**config.mk**
```make
export PLATFORM = asap7
export DESIGN_NAME = key_event_fifo
export DESIGN_NICKNAME = d
export VERILOG_FILES = /design/src/rtl/key_event_fifo.sv
export SDC_FILE = /design/constraint.sdc
export NUM_CORES = 1
export LEC_CHECK = 0
export BUFFER_PORTS_ARGS = -buffer_cell BUFx2_ASAP7_75t_R
export CAP_MARGIN = 10
export CORE_MARGIN = 2
export CORE_UTILIZATION = 55
export CORNER = BC
export DETAILED_ROUTE_END_ITERATION = 7
export GPL_ROUTABILITY_DRIVEN = 0
export PLACE_DENSITY = 0.74
export SLEW_MARGIN = 10
export SYNTH_ARGS = -nofsm -noshare
export SYNTH_HDL_FRONTEND = slang
export SYNTH_SLANG_ARGS = --single-unit
```
**constraint.sdc**
```tcl
# times in ps, capacitances in fF
create_clock -name clk -period 398 [get_ports clk]
set_input_delay 0 -clock clk [delete_from_list [all_inputs] [get_ports clk]]
set_output_delay 0 -clock clk [all_outputs]
set_load 1 [all_outputs]
```
**src/rtl/key_event_fifo.sv**
```systemverilog
// Keyboard event FIFO. It queues debounced key bytes, can filter out release
// codes (8'h00), and latches a sticky overflow flag when an event is lost.
module key_event_fifo #(
   parameter int DEPTH     = 8,
   parameter bit DROP_ZERO = 1'b1
) (
   input  logic                     clk,
   input  logic                     nRST,
   input  logic                     keyReady,
   input  logic [7:0]               savedByte,
   input  logic                     rdReady,
   output logic                     rdValid,
   output logic [7:0]               rdData,
   output logic [$clog2(DEPTH):0]   count,
   output logic                     full,
   output logic                     empty,
   output logic                     overflow,
   input  logic                     clearOverflow
);

   localparam int AW = $clog2(DEPTH);
   localparam logic [AW:0]   DEPTH_C = (AW+1)'(DEPTH);
   localparam logic [AW:0]   CNT_ONE = (AW+1)'(1);
   localparam logic [AW-1:0] PTR_ONE = AW'(1);

   logic [7:0]    mem [DEPTH];
   logic [AW-1:0] wr_ptr_q, wr_ptr_d;
   logic [AW-1:0] rd_ptr_q, rd_ptr_d;
   logic [AW:0]   count_q, count_d;
   logic          overflow_q, overflow_d;

   logic wr_req, rd_fire, wr_fire, drop;

   // Occupancy comes from the counter; equal pointers are ambiguous.
   assign full     = (count_q == DEPTH_C);
   assign empty    = (count_q == '0);
   assign count    = count_q;
   assign overflow = overflow_q;
   assign rdValid  = !empty;
   assign rdData   = empty ? 8'h00 : mem[rd_ptr_q];

   always_comb begin
      wr_req  = keyReady && !(DROP_ZERO && (savedByte == 8'h00));
      rd_fire = rdValid && rdReady;
      // A pop in the same cycle frees the slot, so a full FIFO can still accept.
      wr_fire = wr_req && (!full || rd_fire);
      drop    = wr_req && full && !rd_fire;

      wr_ptr_d = wr_fire ? wr_ptr_q + PTR_ONE : wr_ptr_q;
      rd_ptr_d = rd_fire ? rd_ptr_q + PTR_ONE : rd_ptr_q;

      count_d = count_q;
      case ({wr_fire, rd_fire})
         2'b10:   count_d = count_q + CNT_ONE;
         2'b01:   count_d = count_q - CNT_ONE;
         default: count_d = count_q;
      endcase

      overflow_d = overflow_q;
      if (drop)
         overflow_d = 1'b1;
      else if (clearOverflow)
         overflow_d = 1'b0;
   end

   always_ff @(posedge clk) begin
      if (!nRST) begin
         wr_ptr_q   <= '0;
         rd_ptr_q   <= '0;
         count_q    <= '0;
         overflow_q <= 1'b0;
      end else begin
         wr_ptr_q   <= wr_ptr_d;
         rd_ptr_q   <= rd_ptr_d;
         count_q    <= count_d;
         overflow_q <= overflow_d;
      end
   end

   // Storage has no reset; stale contents are unreachable once pointers clear.
   always_ff @(posedge clk) begin
      if (nRST && wr_fire)
         mem[wr_ptr_q] <= savedByte;
   end

endmodule

```
# Yosys cells after proc, flatten, opt, wreduce, memory -nomap -nowiden
# Memory sizes are Yosys's and may differ from the RTL's. A register that Yosys moved wholly into a read port is not among the register bits.
# Cells that the tools add are included.
# totals
reg_bits	11
ram_bits	64
input_bits	13
output_inout_bits	16
elab_cells	35
memories	1
# memory_table
memory	words	word_bits	read_ports	rd_clocked_by_memory_dff	write_ports	line	source
mem	8	8	1	1	1	26	logic [7:0] mem [DEPTH];
# op_classes
n_addsub	4
n_eq_ne	3
mux	8
n_reduce_logical	15
# op_table
operator	n
$logic_not 8->1	1
$mux 8	1
$pmux 4 s2	1
$add 3x1->3 const B	2
$logic_and 1x1->1	6
$mux 3	2
$add 4x1->4 const B	1
$eq 4x4->1 const B	1
$logic_not 1->1	4
$logic_not 4->1	1
$mux 1	4
$reduce_bool 2->1	2
$sub 4x1->4 const B	1
$eq 2x1->1 const B	1
$eq 2x2->1 const B	1
$logic_or 1x1->1	1

# Logic depth before layout (Yosys ltp)
# Gate-level depths: netlist (run 1).
# logic_depth
depth_word	8
depth_mapped	9
mapped_depth_nobuf	8

# Worst setup path before layout (run 1)
# Ideal clock, no wire load.
# synth_path
path_type	register to register
start	reg count_q[0] (netlist: count[0])
end	reg count_q[2] (netlist: count[2])
setup_time_ps	15.1
arrival_time_ps	208.2
required_time_ps	382.9
setup_slack_ps	174.7
stages_incl_launch_ff	9
n_path_buf	0
period_less_slack_ps	223.3
cell_sequence	DFFHQNx1 -> NAND3x1 -> OAI21x1 -> NOR2x1 -> FAx1 -> INVx1 -> AND3x1 -> OA21x2 -> OA21x2
# synth_between
elab_chain_len	7
# synth_lines
element	line	source
from (decl)	29	logic [AW:0] count_q, count_d;
from (signal assigned)	75	count_q <= count_d;
$logic_not 4->1	36	assign empty = (count_q == '0);
$logic_not 1->1	39	assign rdValid = !empty;
$logic_and 1x1->1	44	rd_fire = rdValid && rdReady;
$logic_or 1x1->1	46	wr_fire = wr_req && (!full || rd_fire);
$logic_and 1x1->1	46	
$eq 2x1->1 or $eq 2x2->1 (tied branches)	53	case ({wr_fire, rd_fire})
$pmux 4 s2 or $reduce_bool 2->1 (tied branches)	-	
# Several ways; a longest one is shown, not always the timed one.
# A chain may end at the register's enable or synchronous reset.

==> impl_metrics.py, run 1 <==
metrics = {
    "power": {
        "p_sw_mw": 0.333,
        "switching_share_pct": 30.6,
        "internal_power_mw": 0.756,
        "combPwrFrac_pct": 36.1,
        "pwr_density_cell_nw_per_um2": 17900,
        "p_seq_share_pct": 44.7,
        "irDropWorstVdd_v": 0.00537,
        "power.leakage_nw": 37.5,
        "power.share.clock_pct": 19.2,
    },
    "critical_path": {
        "crit_path_max_incr_delay_ps": 75,
        "r2r_setup_slack_ps": 151,
        "critical-path-slowest-cell": "DFFHQNx1",
        "r2r_cells": 6,
        "start_kind": "flop",
        "worstPathMaxFanout": 17,
        "arrival_ps": 275,
        "critical_path_class": "flop to primary output",
        "r2r_end": "mem[3][5]",
        "r2r-start": "count[0]",
        "worstSetupEndpointType": "primary output",
        "critical_path_buf_inv_count": 2,
        "crit_family": "flip-flops",
        "critical_path_required_ps": 398,
        "cp_cell_sequence": "INVx1 > OA211x2 > OR3x1 > AND3x1 > BUFx2",
    },
    "synth": {
        "syn-cell-area_um2": 55.5,
        "netlist_instances": 435,
        "synth_nets": 449,
        "ys_seq_area_share_pct": 41.0,
        "synth-simple-area-share_pct": 27.1,
        "synth_compound_area_share_pct": 20.4,
        "synthArstFlopShare_pct": 0,
        "ys_ff_latch": 78,
        "synth.yosys.warnings": 1,
        "synthDistinctLibCells": 28,
        "synth_xor_area_share_pct": 1.16,
        "synth_comb_area_leader": "simple AND/OR/NAND/NOR gates",
        "synth_ff_type": "DFFHQNx1",
        "syn_avg_cell_area_um2": 0.128,
        "synth-adder-area-share_pct": 0.368,
    },
    "finish": {
        "fillers": 534,
        "drive_above_1_share_pct": 34.6,
        "final_nets": 490,
        "finalInstanceArea_um2": 60.8,
        "antenna_cells": 0,
        "areaGrowthSynthToFinish_pct": 9.49,
    },
    "placed_design": {
        "numPortBuffers": 28,
        "placed_area_um2": 56.2,
        "dpl.hpwl_um": 649,
    },
    "grt": {
        "grt_usage_pct": 6.58,
        "grt_pass1_vias": 3387,
        "grt_overflow_total": 0,
        "grt_max_degree": 65,
        "grt_pass1_wl_um": 1670,
    },
    "timing": {
        "slew_violations": 0,
        "hold_viol_final": 0,
        "setup_viol": 0,
        "rsz0062_at_grt": "false",
        "fin_skew_ps": 3.99,
        "fmax_mhz": 3630,
        "maxSlewHeadroom_pct": 51.0,
        "finalSetupTns_ps": 0,
        "fin_hold_ws_ps": 2.23,
        "worst_pin_slew_ps": 157,
        "layout_worst_path_cycle_share_pct": 69.1,
        "period_needed_ps": 275,
    },
    "clock_network": {
        "post_cts_resized": 0,
        "cts_buffers": 9,
        "ctsRootBufferMaster": "BUFx2",
        "cts.clk_slew.worst_paths_ps": 28,
        "clock_latency_ps": 46,
        "clock_sinks": 78,
        "cts_tree": "built",
        "cts_buffer_depth": 2,
        "htree_levels": 3,
    },
    "floorplan": {
        "row_count": 36,
        "coreArea_um2": 97.1,
        "die_area_um2": 197,
        "ioPinCount": 29,
        "die_y_um": 14.0,
        "die_x_um": 14.0,
        "start_util_pct": 57.1,
    },
    "drt": {
        "routed_wl_um": 1050,
        "vias_per_cell": 6.75,
        "first_pass_iters": 3,
        "antenna_left": 0,
        "drtIter0Drc": 83,
        "route.vias.total": 3728,
        "wl_per_cell_um": 1.90,
        "route.detailed.drc": 0,
    },
    "hold_path": {
        "min_path_type": "input port to flop",
        "min_to": "mem[5][3]",
        "hp-start": "savedByte[3]",
        "min_path_cells": 4,
    },
    "outcome": {
        "status": "finished, final reports clean",
    },
    "job": {
        "drv_cap": 0,
    },
}
[cells in the final DEF, fill, tap and decap left out, types with 3 or more instances in the layout]
cell type	Yosys	layout
AND2x2	10	10
OA21x2	3	3
AND5x2	3	3
INVx1	45	45
OA211x2	32	32
DFFHQNx1	78	77
OR3x1	21	21
AND3x1	14	14
AOI21x1	3	3
AND4x1	6	6
BUFx2	17	76
AO21x1	37	37
OAI21x1	5	5
AO21x2	28	28
NOR2x1	66	66
NAND2x1	33	33
[worst max path at each step]
stage                        start   endpoint  slack, ps  cells past startpoint
after global routing          flop  rdData[1]        110                      5
after floorplan           count[0]   count[2]        175                      8
final                         flop  rdData[0]        123                      5
after global placement    count[0]   count[2]        163                      8
after detailed placement  count[0]   count[2]        159                      8
after CTS                     flop  rdData[2]        123                      5
[Yosys cell counts, types with 6 or more instances]
library cell / n / area (µm²)
BUFx6f: 9 / 1.31
NOR2x1: 66 / 5.77
BUFx2: 17 / 1.24
AND3x1: 14 / 1.22
AO21x2: 28 / 2.86
OA211x2: 32 / 3.73
AO21x1: 37 / 3.24
INVx1: 45 / 1.97
BUFx3: 9 / 0.787
NAND2x1: 33 / 2.89
DFFHQNx1: 78 / 22.7
OR3x1: 21 / 1.84
AND4x1: 6 / 0.612
AND2x2: 10 / 0.875
[final cells by class]
type / instances / area, µm² / area share (%)
repair buffers: 67 / 4.90 / 8.06
clock buffers: 14 / 1.75 / 2.88
well taps: 72 / 2.10 / 3.46
inverters: 45 / 1.97 / 3.24
clock inverters: 1 / 0.0729 / 0.120
multi-input cells: 275 / 27.2 / 44.8
flip-flops and latches: 78 / 22.8 / 37.5
[layer usage]
layer / part of all wire, % / GRT usage (%) / wire length (µm) / vias up
M7: 0 / 0 / 0 / -
M6: 0 / 0 / 0 / 0
M5: 2.1 / 1.74 / 22 / 0
M4: 8.8 / 2.22 / 92 / 19
M3: 47 / 12.7 / 492 / 163
M2: 42 / 15.4 / 440 / 2032
M1: - / - / - / 1514
[timing repair]
item                                    4_1_cts  5_1_grt
endpoints found under the hold margin        78        4
endpoints found under the setup margin        0        0
setup buffers                                 0        0
hold buffers                                 34        4
[power by group through the flow]
stage | combinational (mW) | clock, mW | sequential [mW]
detailed placement | 0.380 | 0 | 0.499
global placement | 0.376 | 0 | 0.499
finish | 0.393 | 0.209 | 0.487
CTS | 0.394 | 0.211 | 0.487
global route | 0.415 | 0.221 | 0.492
floorplan | 0.337 | 0 | 0.489
[flip-flops by register name, indices dropped and copies added, names as in the netlist, named ones only]
signal	count
mem	64
count	4
overflow	1
rd_ptr_q	3
wr_ptr_q	3
[tightest hold or removal path, stage by stage]
cell	delay, ps
BUFx2	10
BUFx2	14
BUFx2	20
AO21x1	17
[cells by family after synthesis]
kind of cell / count (synthesis)
simple gates: 161
compound gates: 109
buf+inv: 82
flops: 78
xor+xnor: 4
fa+ha+maj: 1
[stage by stage]
step	cells	worst slack [ps]	util, %	power [mW]
6_report	552	123	62.6	1.09
5_1_grt	552	110	62.6	1.13
4_1_cts	548	123	62.3	1.09
3_5_place_dp	499	159	57.8	0.879
3_3_place_gp	499	163	57.8	0.875
2_1_floorplan	435	175	-	0.827
Note: power is estimated with default switching activity, not from simulation.
==> run 2, diff against run 1 <==
--- a/config.mk
+++ b/config.mk
@@ -8,11 +8,11 @@
 export BUFFER_PORTS_ARGS = -buffer_cell BUFx2_ASAP7_75t_R
 export CAP_MARGIN = 10
 export CORE_MARGIN = 2
-export CORE_UTILIZATION = 55
+export CORE_UTILIZATION = 54
 export CORNER = BC
 export DETAILED_ROUTE_END_ITERATION = 7
 export GPL_ROUTABILITY_DRIVEN = 0
-export PLACE_DENSITY = 0.74
+export PLACE_DENSITY = 0.76
 export SLEW_MARGIN = 10
 export SYNTH_ARGS = -nofsm -noshare
 export SYNTH_HDL_FRONTEND = slang
==> constraint.sdc (replaced) <==
# times in ps, capacitances in fF
create_clock -name clk -period 230 [get_ports clk]
set_input_delay 0 -clock clk [delete_from_list [all_inputs] [get_ports clk]]
set_output_delay 0 -clock clk [all_outputs]
set_load 1 [all_outputs]
==> impl_metrics.py, run 2 (synthesis results as in run 1) <==
metrics = {
    "outcome": {
        "status": "finished, final reports clean",
    },
    "grt": {
        "grt_overflow_total": 0,
        "grt_pass1_vias": 3541,
        "grt_usage_pct": 6.75,
        "grt_max_degree": 18,
        "grt_pass1_wl_um": 1740,
    },
    "drt": {
        "drtIter0Drc": 135,
        "wl_per_cell_um": 1.88,
        "first_pass_iters": 3,
        "route.vias.total": 3812,
        "vias_per_cell": 6.61,
        "route.detailed.drc": 0,
        "routed_wl_um": 1080,
        "antenna_left": 0,
    },
    "job": {
        "drv_cap": 0,
    },
    "timing": {
        "hold_viol_final": 0,
        "slew_violations": 0,
        "worst_pin_slew_ps": 63.0,
        "setup_viol": 0,
        "period_needed_ps": 216,
        "rsz0062_at_grt": "false",
        "finalSetupTns_ps": 0,
        "postLayoutSetupSlackWorst_ps": 14.4,
        "maxSlewHeadroom_pct": 80.3,
        "layout_worst_path_cycle_share_pct": 93.7,
        "fin_skew_ps": 4.73,
        "fin_hold_ws_ps": 4.06,
        "fmax_mhz": 4640,
    },
    "hold_path": {
        "min_path_type": "input port to flop",
        "min_path_cells": 6,
    },
    "placed_design": {
        "placed_cells": 516,
        "dp_slack_ps": 24.5,
        "dpl.hpwl_um": 693,
        "numPortBuffers": 28,
    },
    "power": {
        "irDropWorstVdd_v": 0.00770,
        "pwr_density_cell_nw_per_um2": 30300,
        "power.leakage_nw": 40.4,
    },
    "critical_path": {
        "worstPathMaxFanout": 9,
        "arrival_ps": 216,
        "cp_cell_sequence": "BUFx6f > BUFx3 > NAND2x1 > OA211x2 > OR3x1 > AND3x1 > BUFx2",
        "critical_path_class": "flop to primary output",
        "start_kind": "flop",
        "crit_path_max_incr_delay_ps": 47,
        "worstSetupEndpointType": "primary output",
        "critical-path-slowest-cell": "DFFHQNx2",
        "r2r_cells": 7,
        "critical_path_required_ps": 230,
    },
    "floorplan": {
        "ioPinCount": 29,
        "start_util_pct": 56.8,
        "row_count": 36,
        "die_area_um2": 200,
        "die_x_um": 14.1,
        "die_y_um": 14.1,
        "coreArea_um2": 97.6,
    },
    "clock_network": {
        "cts_tree": "built",
        "htree_levels": 3,
        "clock_latency_ps": 49,
        "cts.clk_slew.worst_paths_ps": 29,
        "cts_buffer_depth": 2,
        "clock_sinks": 78,
        "cts_buffers": 9,
        "ctsRootBufferMaster": "BUFx2",
    },
    "finish": {
        "largest_register_ffs": 64,
        "final_common_cell": "BUFx2",
        "layout_common_cells": "BUFx2 (78), DFFHQNx1 (77), NOR2x1 (66)",
        "drive_above_1_share_pct": 38.0,
        "final_nets": 514,
        "top_register": "mem",
        "antenna_cells": 0,
        "areaGrowthSynthToFinish_pct": 13.5,
        "fin_util_pct": 64.5,
        "layout.cells.non_filler": 577,
    },
}
-- run 2: cell types whose count changed in the layout (fill, tap and decap cells not counted), sizes merged --
cell,before,now
BUF,81,103
INV,46,49
-- run 2: per-layer routing --
| metal | share of wire (%) | wire length, µm | global-route usage (%) | up-vias |
|---|---|---|---|---|
| M1 | - | - | - | 1563 |
| M2 | 39 | 426 | 15.2 | 2049 |
| M3 | 49 | 532 | 13.5 | 179 |
| M4 | 10 | 108 | 2.63 | 21 |
| M5 | 1.5 | 16 | 1.43 | 0 |
| M6 | 0 | 0 | 0 | 0 |
| M7 | 0 | 0 | 0 | - |
-- run 2: path summary, 6_finish.rpt --
| path | start | end | slack, ps |
|---|---|---|---|
| setup / recovery | flop | rdData[3] | 14 |
| hold / removal | keyReady | overflow | 4 |
| hold reg to reg | rd_ptr_q[1] | flop | 48 |
| setup reg to reg | count[1] | mem[1][2] | 22 |
-- run 2: cell type report --
class	count	area, µm²
multi-input combinational	275	27.2
fill	498	34.7
tap	72	2.10
clock buffer	12	1.28
sequential	78	22.8
inverter	45	1.98
timing repair buffer	91	7.32
clock inverter	4	0.321
-- run 2: critical path, delay by kind of cell (launching register included) --
family	cells	cell delay, ps
AOI/OAI and AO/OA	1	27
and+or+nand+nor	3	42
buffers and inverters	3	51
DFF	1	47
-- run 2: what timing repair did --
item | in CTS | in global routing
setup buffers | 3 | 3
pin swaps | 0 | 0
endpoints found under the setup margin | 7 | 3
hold buffers | 39 | 0
gates resized for setup | 0 | 1
endpoints found under the hold margin | 78 | 0
-- run 2: metrics by stage --
step	instance area, µm²	total power, mW
final	63.0	1.91
after floorplan	55.5	1.43
after global routing	63.0	1.97
after CTS	62.7	1.90
after global placement	57.9	1.54
after detailed placement	57.9	1.55
-- run 2: where the power goes --
group / leakage, nW / internal [mW] / switching [mW]
sequential: 11.2 / 0.732 / 0.104
clock: 1.21 / 0.137 / 0.192
combinational: 27.9 / 0.430 / 0.312
total: 40.4 / 1.30 / 0.609
